==> src/rtl/demux_striping_n.sv <==
// Round-robin word striper: each valid input word lands on the lane named by lane_ptr.
// Optional feature: define DEMUX_STRIPING_CNT_EN to add a 16-bit saturating word_count output.
module demux_striping_n #(
    parameter int DATA_W = 32,
    parameter int LANES  = 4,
    parameter int PTR_W  = 3
) (
    input  logic                    clk_2f,
    input  logic                    reset,
    input  logic [DATA_W-1:0]       data_input,
    input  logic                    valid_in,
    input  logic [PTR_W-1:0]        active_lanes,
    input  logic                    hold_on_idle,
    output logic [LANES*DATA_W-1:0] lane_data,
    output logic [LANES-1:0]        valid_out,
    output logic [PTR_W-1:0]        lane_ptr,
    output logic                    round_done
`ifdef DEMUX_STRIPING_CNT_EN
    ,
    output logic [15:0]             word_count
`endif
);

    logic [LANES*DATA_W-1:0] lane_data_r;
    logic [LANES-1:0]        valid_r;
    logic [PTR_W-1:0]        ptr_r;
    logic                    done_r;

    logic [PTR_W-1:0]        n_s;
    logic [PTR_W-1:0]        last_s;
    logic                    wr_en_s;
    logic                    adv_s;
    logic [PTR_W-1:0]        ptr_nxt_s;
    logic                    done_nxt_s;
    logic [LANES*DATA_W-1:0] lane_data_nxt_s;
    logic [LANES-1:0]        valid_nxt_s;

    // Effective lane count and pointer/round bookkeeping for the coming edge.
    always_comb begin
        n_s        = active_lanes;
        last_s     = {PTR_W{1'b0}};
        wr_en_s    = 1'b0;
        adv_s      = 1'b0;
        ptr_nxt_s  = ptr_r;
        done_nxt_s = 1'b0;
        if ((active_lanes == {PTR_W{1'b0}}) || (active_lanes > PTR_W'(LANES))) begin
            n_s = PTR_W'(LANES);
        end else begin
            n_s = active_lanes;
        end
        last_s  = n_s - PTR_W'(1);
        // A pointer left beyond a shrunken lane count writes nothing this edge.
        wr_en_s = (ptr_r < n_s);
        adv_s   = valid_in | ~hold_on_idle;
        if (adv_s) begin
            if (ptr_r >= last_s) begin
                ptr_nxt_s = {PTR_W{1'b0}};
            end else begin
                ptr_nxt_s = ptr_r + PTR_W'(1);
            end
        end else begin
            ptr_nxt_s = ptr_r;
        end
        if (valid_in && wr_en_s && (ptr_r == last_s)) begin
            done_nxt_s = 1'b1;
        end else begin
            done_nxt_s = 1'b0;
        end
    end

    // Per-lane next state: write the targeted lane, retire lanes beyond N, hold the rest.
    always_comb begin
        lane_data_nxt_s = lane_data_r;
        valid_nxt_s     = valid_r;
        for (int j = 0; j < LANES; j++) begin
            if (PTR_W'(j) >= n_s) begin
                valid_nxt_s[j] = 1'b0;
            end else if (wr_en_s && (ptr_r == PTR_W'(j))) begin
                valid_nxt_s[j] = valid_in;
                if (valid_in) begin
                    lane_data_nxt_s[j*DATA_W +: DATA_W] = data_input;
                end else begin
                    lane_data_nxt_s[j*DATA_W +: DATA_W] = lane_data_r[j*DATA_W +: DATA_W];
                end
            end else begin
                valid_nxt_s[j] = valid_r[j];
            end
        end
    end

    // State registers; reset drops everything at once so a partial round is discarded.
    always_ff @(posedge clk_2f or negedge reset) begin
        if (!reset) begin
            lane_data_r <= {(LANES*DATA_W){1'b0}};
            valid_r     <= {LANES{1'b0}};
            ptr_r       <= {PTR_W{1'b0}};
            done_r      <= 1'b0;
        end else begin
            lane_data_r <= lane_data_nxt_s;
            valid_r     <= valid_nxt_s;
            ptr_r       <= ptr_nxt_s;
            done_r      <= done_nxt_s;
        end
    end

`ifdef DEMUX_STRIPING_CNT_EN
    logic [15:0] cnt_r;

    // Saturating count of accepted words.
    always_ff @(posedge clk_2f or negedge reset) begin
        if (!reset) begin
            cnt_r <= 16'h0000;
        end else if (valid_in && (cnt_r != 16'hFFFF)) begin
            cnt_r <= cnt_r + 16'h0001;
        end else begin
            cnt_r <= cnt_r;
        end
    end

    assign word_count = cnt_r;
`endif

    assign lane_data  = lane_data_r;
    assign valid_out  = valid_r;
    assign lane_ptr   = ptr_r;
    assign round_done = done_r;

endmodule
==> config.mk <==
export PLATFORM = asap7
export DESIGN_NAME = demux_striping_n
export DESIGN_NICKNAME = d
export VERILOG_FILES = /design/src/rtl/demux_striping_n.sv
export SDC_FILE = /design/constraint.sdc
export NUM_CORES = 1
export LEC_CHECK = 0
export ABC_AREA = 1
export BUFFER_PORTS_ARGS = -buffer_cell BUFx2_ASAP7_75t_R
export CORE_ASPECT_RATIO = 0.8
export CORE_MARGIN = 2
export CORE_UTILIZATION = 56
export CORNER = BC
export CTS_BUF_LIST = BUFx8_ASAP7_75t_R
export DETAILED_ROUTE_END_ITERATION = 10
export PLACE_DENSITY = 0.89
export REMOVE_ABC_BUFFERS = 1
export SKIP_LAST_GASP = 1
export SLEW_MARGIN = 20
export SYNTH_ARGS = -nofsm -noshare
export SYNTH_HDL_FRONTEND = slang
export SYNTH_SLANG_ARGS = --single-unit
==> constraint.sdc <==
# times in ps, capacitances in fF
create_clock -name clk_2f -period 210 [get_ports clk_2f]
set_input_delay 10.5 -clock clk_2f [delete_from_list [all_inputs] [get_ports clk_2f]]
set_output_delay 10.5 -clock clk_2f [all_outputs]
set_load 5 [all_outputs]
Yosys cells after proc, flatten, opt, wreduce, memory -nomap -nowiden
Index checks and enable logic that the tools add are counted.
Word-level totals
  bits of input ports: 39
  bits in registers: 136
  word-level logic and storage cells: 57
  output and inout port bits: 136
Operators by class
  mux-type cells: 11
  equality and inequality tests: 4
  reduce and logical (&&, ||, !) cells: 17
  order comparisons: 7
  add/subtract/negate cells: 2
  bitwise operators: 6
Operators with widths (number)
  $reduce_and A3 Y1: 4
  $mux W1: 9
  $reduce_bool A2 Y1: 4
  $eq A3 B2 Y1 const B: 2
  $ge A1 B3 Y1 const A: 2
  $ge A2 B3 Y1 const A: 2
  $logic_and A1 B1 Y1: 6
  $logic_not A3 Y1: 2
  $mux W3: 2
  $not A1 Y1: 5
  $add A3 B1 Y3 const B: 1
  $eq A3 B1 Y1 const B: 1
  $eq A3 B3 Y1: 1
  $ge A3 B3 Y1: 1
  $gt A3 B3 Y1 const B: 1
  $lt A3 B3 Y1: 1
  $sub A3 B1 Y3 const B: 1
  $logic_or A1 B1 Y1: 1
  $or A1 B1 Y1: 1

Logic depth before layout (Yosys ltp)
Gate-level depths: netlist (run 1).
  depth after elaboration: 7
  gate-level depth with buffers: 8
  depth with buffers taken out: 6

Least setup slack after synthesis (run 1)
Ideal clock, no wire load.
  path kind: register to register
  start point: reg ptr_r[1], in the netlist lane_ptr[1]
  end point: reg lane_data_r[118], in the netlist lane_data[118]
  data arrival time: 169.7 ps
  setup slack: 25.1 ps
  setup time: 15.1 ps
  clock period less this slack: 184.9 ps
  data required time: 194.9 ps
  stages on the path, launching flop included: 8
  cells stage by stage: DFFASRHQNx1 BUFx6f INVx4 AOI211x1 INVx2 NAND2x2 BUFx4f OAI21x1
Between the ends
  cells in the longest elaborated chain, start to end: 3
  elaborated cells between the ends (all ways): 4
RTL lines
  from (decl): RTL line 26  | logic [PTR_W-1:0] ptr_r;
  from (signal assigned): RTL line 96  | ptr_r <= {PTR_W{1'b0}};
  from (signal assigned): RTL line 101  | ptr_r <= ptr_nxt_s;
  $lt A3 B3 Y1 or $eq A3 B2 Y1 (tied branches): RTL line 53, 78
  $logic_and A1 B1 Y1 *: RTL line 78  | end else if (wr_en_s && (ptr_r == PTR_W'(j))) begin
  $reduce_and A3 Y1 (no source line) *
  to (signal assigned): RTL line 94  | lane_data_r <= {(LANES*DATA_W){1'b0}};
  to (signal assigned): RTL line 99  | lane_data_r <= lane_data_nxt_s;
  to (decl): RTL line 24  | logic [LANES*DATA_W-1:0] lane_data_r;
Mark *: on every way between the ends. The rest lies on a longest branch, timed or not.
A chain may end at the register's enable or synchronous reset.

Worst setup path in the final report (run 1)
  start point: reg ptr_r[1], in the netlist lane_ptr[1]
  end point: reg lane_data_r[101], in the netlist lane_data[101]
Same word-level chain as after synthesis.

==> results of run 1 <==
==> final timing paths <==
path	end	slack [ps]	cells after the start
max	lane_data[101]	9	5
min	lane_data[22]	1	4
max reg2reg	lane_data[101]	9	5
min reg2reg	valid_out[1]	39	1
max in group asynchronous	lane_data[67]	157	4
min in group asynchronous	lane_data[77]	3	4
==> cells in the final DEF, fill, tap and decap left out, drive strengths merged <==
cell / synthesis / final
BUF: 43 / 309
INV: 177 / 187
DFFASRHQN: 135 / 135
TIEHI: 1 / 135
OAI21: 133 / 133
NOR2: 70 / 70
AO21: 36 / 36
AND3: 34 / 34
AOI21: 33 / 33
NAND2: 11 / 11
OA21: 2 / 2
AOI211: 2 / 2
AND2: 2 / 2
XOR2: 1 / 1
AOI22: 1 / 1
NAND3: 1 / 1
TIELO: 1 / 1
==> worst reg2reg max path: stages, from the launching register on <==
cell and delay (ps):
DFFASRHQNx1_ASAP7_75t_R 66, INVx4_ASAP7_75t_R 19, AOI211x1_ASAP7_75t_R 23, BUFx4_ASAP7_75t_R 47, OAI21x1_ASAP7_75t_R 27, OAI21x1_ASAP7_75t_R 10
==> cell usage after synthesis (all sizes together) <==
cell,number
BUF,43
AOI211,2
XOR2,1
AO21,36
DFFASRHQN,135
AND2,2
NAND2,11
OAI21,133
OA21,2
NOR2,70
TIEHI,1
AOI22,1
AOI21,33
AND3,34
NAND3,1
INV,177
TIELO,1
==> stage by stage <==
step,std cells,utilization
final,1177,0.773
after global routing,1177,0.773
after detailed placement,1055,0.707
after CTS,1166,0.768
after floorplan,774,-
after global placement,1055,0.707
==> report_power, final <==
part	switching (mW)	internal (mW)
combinational	1.98	1.03
clock	0.367	0.448
sequential	0.205	1.60
==> kinds of logic after synthesis <==
kind of cell	Yosys count
flip-flops	135
other	2
AND/OR/NAND/NOR	118
XOR/XNOR	1
AO/OA/AOI/OAI	207
buffers and inverters	220
==> metal layers <==
layer	wire, µm	share of wire	vias up
M1	-	-	2743
M2	756	0.31	3999
M3	1150	0.48	699
M4	406	0.17	107
M5	93	0.039	0
M6	0	0	0
M7	0	0	-
==> final cells by class <==
class / count / share of cell area
sequential: 135 / 0.400
clock inverter: 10 / 0.00547
tap: 84 / 0.0192
tie: 136 / 0.0465
inverter: 177 / 0.0615
clock buffer: 20 / 0.0274
multi-input combinational: 326 / 0.266
timing repair buffer: 289 / 0.174
==> sequential cells by signal, summed over array words and instances, names as in the netlist <==
name and count:
lane_data 128, valid_out 4, lane_ptr 2, round_done 1
==> repair_timing <==
action	in CTS	in global routing
gates resized for setup	0	1
endpoints found under the hold margin	141	11
hold buffers	81	11
setup endpoints to repair	0	6
==> impl_metrics.ini, run 1 <==
[status]
outcome = finished, final reports clean

[floorplanning]
ios = 175
core_area_um2 = 165
die_area_um2 = 294
die_h_um = 15.7
fp.dieW_um = 18.7
std_cell_rows = 42
initial_utilization = 0.583

[setup_path]
cpMostUsedCell = OAI21x1_ASAP7_75t_R
crit_arrival_ps = 242
crit_path_end_kind = flip-flop
crit-reg2reg-launch = lane_ptr[1]
timing.critical_path.from = lane_ptr[1]
cp_data_required_time_ps = 251
worstSetupPathType = reg2reg
timing.critical_path.buf_inv = 2
path_cells = INVx4 > AOI211x1 > BUFx4 > OAI21x1 > OAI21x1
worst_path_dominant_cell_family = flip-flops
critPathSlowestCell = DFFASRHQNx1_ASAP7_75t_R
worstSetupStartpointType = flip-flop
critical_path.max_stage_delay_ps = 66
worst-path-max-fanout = 32

[yosys]
synth_fa_ha_area_frac = 0
synth-xor-area-share = 0.00166
number_of_distinct_standard_cells_referenced_by_the_synthesized_netlist = 24
post_synth_inst_count = 683
mappedNetlistArea_um2 = 96.4
yosys-top-cells-area = DFFASRHQNx1_ASAP7_75t_R, OAI21x1_ASAP7_75t_R, INVx1_ASAP7_75t_R
yosys_warnings = 1
post_synth_and_or_nand_nor_area_fraction = 0.109
synth_comb_area_leader = compound AO/OA/AOI/OAI gates
ys_ff_latch = 135
synth_compound_area_frac = 0.241
synth_top_cell_by_area = DFFASRHQNx1_ASAP7_75t_R
synth.top_cell.area_share = 0.531
synth.yosys.seq_area_share = 0.531
average_cell_area_after_synthesis_um2 = 0.141

[cts]
cts_buffer_depth = 2
clkLatencyLatePin_ps = 49
clock_tree.root_cell = BUFx8_ASAP7_75t_R
path_clk_slew_ps = 13
post-cts-setup-buffers = 0
cts_inserted_buffers = 17
clock_tree_from_tritoncts = done
htree_num_levels = 4
cts.sinks = 135

[timing]
final.setup.worst_slack_ps = 8.93
hold_violations = 0
max_freq_mhz = 4970
worst_clock_skew_ps = 4.59
finalWorstPathRequiredPeriod_ps = 201
rsz_0062_raised_after_global_routing = false
final-setup-viol-count = 0
fin_hold_ws_ps = 1.29
period_share = 0.957
report.final.slew_viol_count = 0
max-slew-margin-rel = 0.604
finalSetupTns_ps = 0
timing_worst_slew_pin_value_ps = 127

[min_path]
timing.hold.worst.start = data_input[22]
holdCritPathClass = in2reg

[power_and_ir_drop]
static_leak_nw = 54.5
cellPowerDensity_nw_per_um2 = 44000
post-layout-total-power_mw = 5.63
vdd_ir_drop_max_mv = 18.9

[drt]
detail_route.vias_per_cell = 6.41
drt-initial-drc-count = 121
drt_wl_total_um = 2400
drtAntennaViolNets = 0
dr.pass1.iters = 4
route.detailed.wl_per_inst_um = 2.04
detail_route.drc_violations = 0
route.vias.total = 7548

[placement]
portBuffers = 173
post_dp_cell_area_um2 = 117
pre_cts_ws_ps = 13.5
detailed_place_hpwl_um = 1740
place_congestion = 0.565

[run]
cap_violations = 0

[global_routing]
grtUsagem4 = 0.0525
global_route_wire_length_before_repair_um = 3730
use_m3 = 0.195
busiest_layer = M2
pin_count_of_the_biggest_net_entering_global_routing = 34
first_global_vias = 7000
grt_remaining_overflow = 0
use_m2 = 0.215
track_usage = 0.0996

[final_layout]
regArea_um2 = 51.2
flow.area_growth_from_synthesis_pct = 32.6
antenna_cells = 0
num-nets-final = 1121
layout-drive-gt1-share = 0.301
nFillCells = 744
layout.cell_area.non_filler_um2 = 128
multi_input_combinational_cell_area_um2 = 34.0
Note: power is estimated with default switching activity, not from simulation.
==> run 2, diff against run 1 <==
- PLACE_DENSITY: 0.89 -> 0.84
==> impl_metrics.ini, run 2 (synthesized netlist as in run 1, its figures left out) <==
[drt]
detail_route.drc_violations = 0
detail_route.vias_per_cell = 6.40
drt-initial-drc-count = 174
drt_wl_total_um = 2380
dr.pass1.iters = 4
route.vias.total = 7513
route.detailed.wl_per_inst_um = 2.03
drtAntennaViolNets = 0

[min_path]
holdCritPathClass = in2reg
holdPathStages = 4

[final_layout]
layout-drive-gt1-share = 0.301
layout_common_cells = BUFx2_ASAP7_75t_R, INVx1_ASAP7_75t_R, DFFASRHQNx1_ASAP7_75t_R, TIEHIx1_ASAP7_75t_R, OAI21x1_ASAP7_75t_R
num-nets-final = 1115
flow.area_growth_from_synthesis_pct = 32.2
layout_commonest_cell = BUFx2_ASAP7_75t_R
antenna_cells = 0
number_of_flip_flops_under_the_largest_register_name = 128

[cts]
clock_tree_from_tritoncts = done
cts_buffer_depth = 2
clock_tree.root_cell = BUFx8_ASAP7_75t_R
clkLatencyLatePin_ps = 47
cts_inserted_buffers = 17
htree_num_levels = 4
cts.sinks = 135
post-cts-setup-buffers = 0
path_clk_slew_ps = 12

[setup_path]
worstSetupStartpointType = flip-flop
critical_path.max_stage_delay_ps = 66
worstRegToRegCells = 5
worstSetupPathType = reg2reg
crit_arrival_ps = 243
path_cells = INVx4 > AOI211x1 > BUFx4 > OAI21x1 > OAI21x1
critPathSlowestCell = DFFASRHQNx1_ASAP7_75t_R
worst-path-max-fanout = 32
cp_data_required_time_ps = 251
cpMostUsedCell = OAI21x1_ASAP7_75t_R
crit_path_end_kind = flip-flop

[timing]
worst_clock_skew_ps = 2.69
rsz_0062_raised_after_global_routing = false
max-slew-margin-rel = 0.615
final-setup-viol-count = 0
period_share = 0.965
timing_worst_slew_pin_value_ps = 123
final.setup.worst_slack_ps = 7.33
fin_hold_ws_ps = 1.66
max_freq_mhz = 4930
finalWorstPathRequiredPeriod_ps = 203
hold_violations = 0
report.final.slew_viol_count = 0

[status]
outcome = finished, final reports clean

[placement]
portBuffers = 173
pre_cts_ws_ps = 11.5
place_congestion = 0.562
detailed_place_hpwl_um = 1690

[global_routing]
grt_remaining_overflow = 0
track_usage = 0.0996
global_route_wire_length_before_repair_um = 3730
pin_count_of_the_biggest_net_entering_global_routing = 36
first_global_vias = 6895

[floorplanning]
core_area_um2 = 165
fp.dieW_um = 18.7
std_cell_rows = 42
die_area_um2 = 294
ios = 175
initial_utilization = 0.583
die_h_um = 15.7

[power_and_ir_drop]
cellPowerDensity_nw_per_um2 = 44500
vdd_ir_drop_max_mv = 18.9
static_leak_nw = 53.9
post-layout-total-power_mw = 5.67

[run]
cap_violations = 0
## run 2: changes by cell type in the layout (fill, tap and decap cells not counted), sizes merged
cell and delta:
INV +2, BUF -6
## run 2: through the flow
step	setup TNS [ps]	util	area, µm²	std cells
2_1_floorplan	-14439	-	98.9	774
3_3_place_gp	0	0.705	117	1052
3_5_place_dp	0	0.705	117	1052
4_1_cts	0	0.770	127	1172
5_1_grt	0	0.771	127	1173
6_report	0	0.771	127	1173
## run 2: what timing repair did
action                                 in CTS  in global routing
setup endpoints to repair                   0                 15
hold buffers                               88                  1
endpoints found under the hold margin     153                  1
gates resized for setup                     0                  1
## run 2: area by class of cell
cell class                 count  area [µm²]
clock buffer                  20        3.50
clock inverter                12       0.919
fill                         776        37.9
inverter                     177        7.86
multi-input combinational    326        34.0
sequential                   135        51.2
tap                           84        2.45
tie                          136        5.95
timing repair buffer         283        21.6
## run 2: per-layer routing
layer / vias to the layer above / GRT usage / routed length, µm / part of all wire
M1: 2733 / - / - / -
M7: - / 0 / 0 / 0
M4: 101 / 0.0500 / 364 / 0.15
M5: 2 / 0.0245 / 84 / 0.035
M2: 4043 / 0.221 / 803 / 0.34
M6: 0 / 0 / 0 / 0
M3: 634 / 0.193 / 1130 / 0.47
## run 2: power breakdown
group          internal [mW]  switching [mW]  leakage (nW)
Combinational           1.05            1.98          34.5
Sequential              1.60           0.206          15.7
Clock                  0.456           0.391          3.68
Total                   3.10            2.57          53.9
## run 2: path summary, 6_finish.rpt
check                                   start              to  slack, ps
worst max register to register    lane_ptr[1]  lane_data[126]          7
worst min-delay path            data_input[1]    lane_data[1]          2
worst max-delay path              lane_ptr[1]  lane_data[126]          7
min in group asynchronous               reset   lane_data[18]          4
max in group asynchronous               reset  lane_data[113]        153
worst min register to register   valid_out[1]    valid_out[1]         40
## run 2: critical path, delay by kind of cell, from the launching register on
kind	cells	cell delay, ps
buffers and inverters	2	66
flip-flops	1	66
AO/OA/AOI/OAI	3	53
==> run 3, diff against run 2 <==
- ABC_AREA: 1 -> default
- CORE_UTILIZATION: 56 -> 50
- HOLD_SLACK_MARGIN: default -> 8.0
- PLACE_DENSITY: 0.84 -> 0.8
- clock period: 210 -> 180 ps (I/O delays scaled with it)
==> impl_metrics.ini, run 3 <==
[status]
outcome = finished, final reports clean

[drt]
route.detailed.wl_per_inst_um = 2.01
route.vias.total = 7116
detail_route.vias_per_cell = 6.13
drtAntennaViolNets = 0
drt_wl_total_um = 2330
dr.pass1.iters = 4
drt-initial-drc-count = 151
detail_route.drc_violations = 0

[final_layout]
antenna_cells = 0
flow.area_growth_from_synthesis_pct = 40.6
number_of_flip_flops_under_the_largest_register_name = 128
instances_no_fill = 1161
layout_common_cells = BUFx2_ASAP7_75t_R, INVx1_ASAP7_75t_R, DFFASRHQNx1_ASAP7_75t_R, TIEHIx1_ASAP7_75t_R, AO21x2_ASAP7_75t_R
fin_util = 0.730
layout.cell_area.non_filler_um2 = 127
layout-drive-gt1-share = 0.480
nFillCells = 834
layout_commonest_cell = BUFx2_ASAP7_75t_R
num-nets-final = 1101

[min_path]
holdCritPathClass = in2reg

[power_and_ir_drop]
post-layout-total-power_mw = 6.90
static_leak_nw = 60.9
cellPowerDensity_nw_per_um2 = 54500
vdd_ir_drop_max_mv = 24.4

[timing]
max-slew-margin-rel = 0.663
fin_hold_ws_ps = 11.1
max_freq_mhz = 5660
worst_clock_skew_ps = 2.64
final.setup.worst_slack_ps = 3.36
rsz_0062_raised_after_global_routing = false
finalWorstPathRequiredPeriod_ps = 177
hold_violations = 0
period_share = 0.981
timing_worst_slew_pin_value_ps = 108
finalSetupTns_ps = 0
final-setup-viol-count = 0
report.final.slew_viol_count = 0

[placement]
portBuffers = 173
detailed_place_hpwl_um = 1600
place_congestion = 0.576
post_dp_cell_area_um2 = 110
dpl.cell_count = 987
pre_cts_ws_ps = 2.09

[floorplanning]
core_area_um2 = 174
std_cell_rows = 43
ios = 175
die_h_um = 16.0
die_area_um2 = 304
initial_utilization = 0.519
fp.dieW_um = 19.0

[yosys]
synth_top_cell_by_area = DFFASRHQNx1_ASAP7_75t_R
average_cell_area_after_synthesis_um2 = 0.150
mappedNetlistArea_um2 = 90.1
number_of_distinct_standard_cells_referenced_by_the_synthesized_netlist = 30
synth.top_cell.area_share = 0.568
synth_top_cells_by_count = INVx1_ASAP7_75t_R, DFFASRHQNx1_ASAP7_75t_R, AO21x2_ASAP7_75t_R, AO21x1_ASAP7_75t_R, NAND2x1_ASAP7_75t_R
post-synth-top-count-cell = INVx1_ASAP7_75t_R
yosys-top-cells-area = DFFASRHQNx1_ASAP7_75t_R, AO21x2_ASAP7_75t_R, INVx1_ASAP7_75t_R
ys_ff_latch = 135
yosys_most_used_dff = DFFASRHQNx1_ASAP7_75t_R
yosys_warnings = 1
ys_async_sr_fraction = 1.00
post_synth_inst_count = 602
synth.yosys.seq_area_share = 0.568

[cts]
cts_inserted_buffers = 17
htree_num_levels = 4
clock_tree.root_cell = BUFx8_ASAP7_75t_R
cts_buffer_depth = 2
cts.sinks = 135
path_clk_slew_ps = 12
clkLatencyLatePin_ps = 47
clock_tree_from_tritoncts = done

[global_routing]
global_route_wire_length_before_repair_um = 3560
use_m3 = 0.165
use_m2 = 0.210
grtUsagem4 = 0.0470
pin_count_of_the_biggest_net_entering_global_routing = 39
busiest_layer = M2
first_global_vias = 6551
track_usage = 0.0909
grt_remaining_overflow = 0

[setup_path]
worstSetupPathType = reg2reg
crit_path_end_kind = flip-flop
worstSetupStartpointType = flip-flop
cpMostUsedCell = NAND2x1_ASAP7_75t_R
cp_data_required_time_ps = 214
critPathSlowestCell = DFFASRHQNx1_ASAP7_75t_R
path_cells = BUFx3 > NAND2x1 > AO211x2 > BUFx6f > NAND2x1 > OA21x2
crit_arrival_ps = 210
critical_path.max_stage_delay_ps = 46
worst-path-max-fanout = 28

[run]
cap_violations = 0
==> run 3: cells by family after synthesis <==
group,after synthesis,synth area share
compound gates,170,0.194
xor+xnor,2,0.00372
buf+inv,175,0.115
flops,135,0.568
other cells,2,0.000971
simple gates,118,0.118
==> run 3: report_power, final <==
| part | leakage [nW] | switching (mW) | total [mW] | internal, mW |
|---|---|---|---|---|
| clock | 3.72 | 0.424 | 0.992 | 0.568 |
| combinational | 41.5 | 1.97 | 3.64 | 1.67 |
| sequential | 15.7 | 0.372 | 2.27 | 1.90 |
==> run 3: final cells by class <==
type / instances / area [µm²] / area share
clock buffers: 22 / 3.85 / 0.0304
clock inverters: 10 / 0.627 / 0.00495
tie cells: 136 / 5.95 / 0.0469
well taps: 86 / 2.51 / 0.0198
multi-input cells: 290 / 28.9 / 0.228
flip-flops and latches: 135 / 51.2 / 0.404
repair buffers: 342 / 27.4 / 0.216
inverters: 140 / 6.25 / 0.0494
==> run 3: metal layers <==
layer | vias to the layer above | wire length [µm]
M1 | 2616 | -
M2 | 3803 | 839
M3 | 592 | 1050
M4 | 105 | 353
M5 | 0 | 91
M6 | 0 | 0
M7 | - | 0
==> run 3: path summary, 6_finish.rpt <==
kind | cells past startpoint | slack, ps | start | to
min in group asynchronous | 5 | 14 | reset | lane_data[92]
max in group asynchronous | 5 | 120 | reset | lane_data[22]
hold reg to reg | 2 | 48 | lane_data[82] | lane_data[82]
setup reg to reg | 6 | 3 | lane_ptr[0] | lane_data[67]
hold / removal | 5 | 11 | active_lanes[0] | valid_out[2]
setup / recovery | 6 | 3 | lane_ptr[0] | lane_data[67]
==> run 3: worst max-delay path: cells and delay by family (launching register included) <==
family / cells / cell delay [ps]
buffers and inverters: 2 / 40
AO/OA/AOI/OAI: 2 / 41
AND/OR/NAND/NOR: 2 / 22
flip-flops: 1 / 46
==> run 3: repair_timing <==
item,4_1_cts,5_1_grt
setup endpoints to repair,8,40
cloned,0,3
hold endpoints to repair,165,0
gates resized for setup,0,12
pin swaps,0,8
hold buffers,131,0
setup buffers,2,7
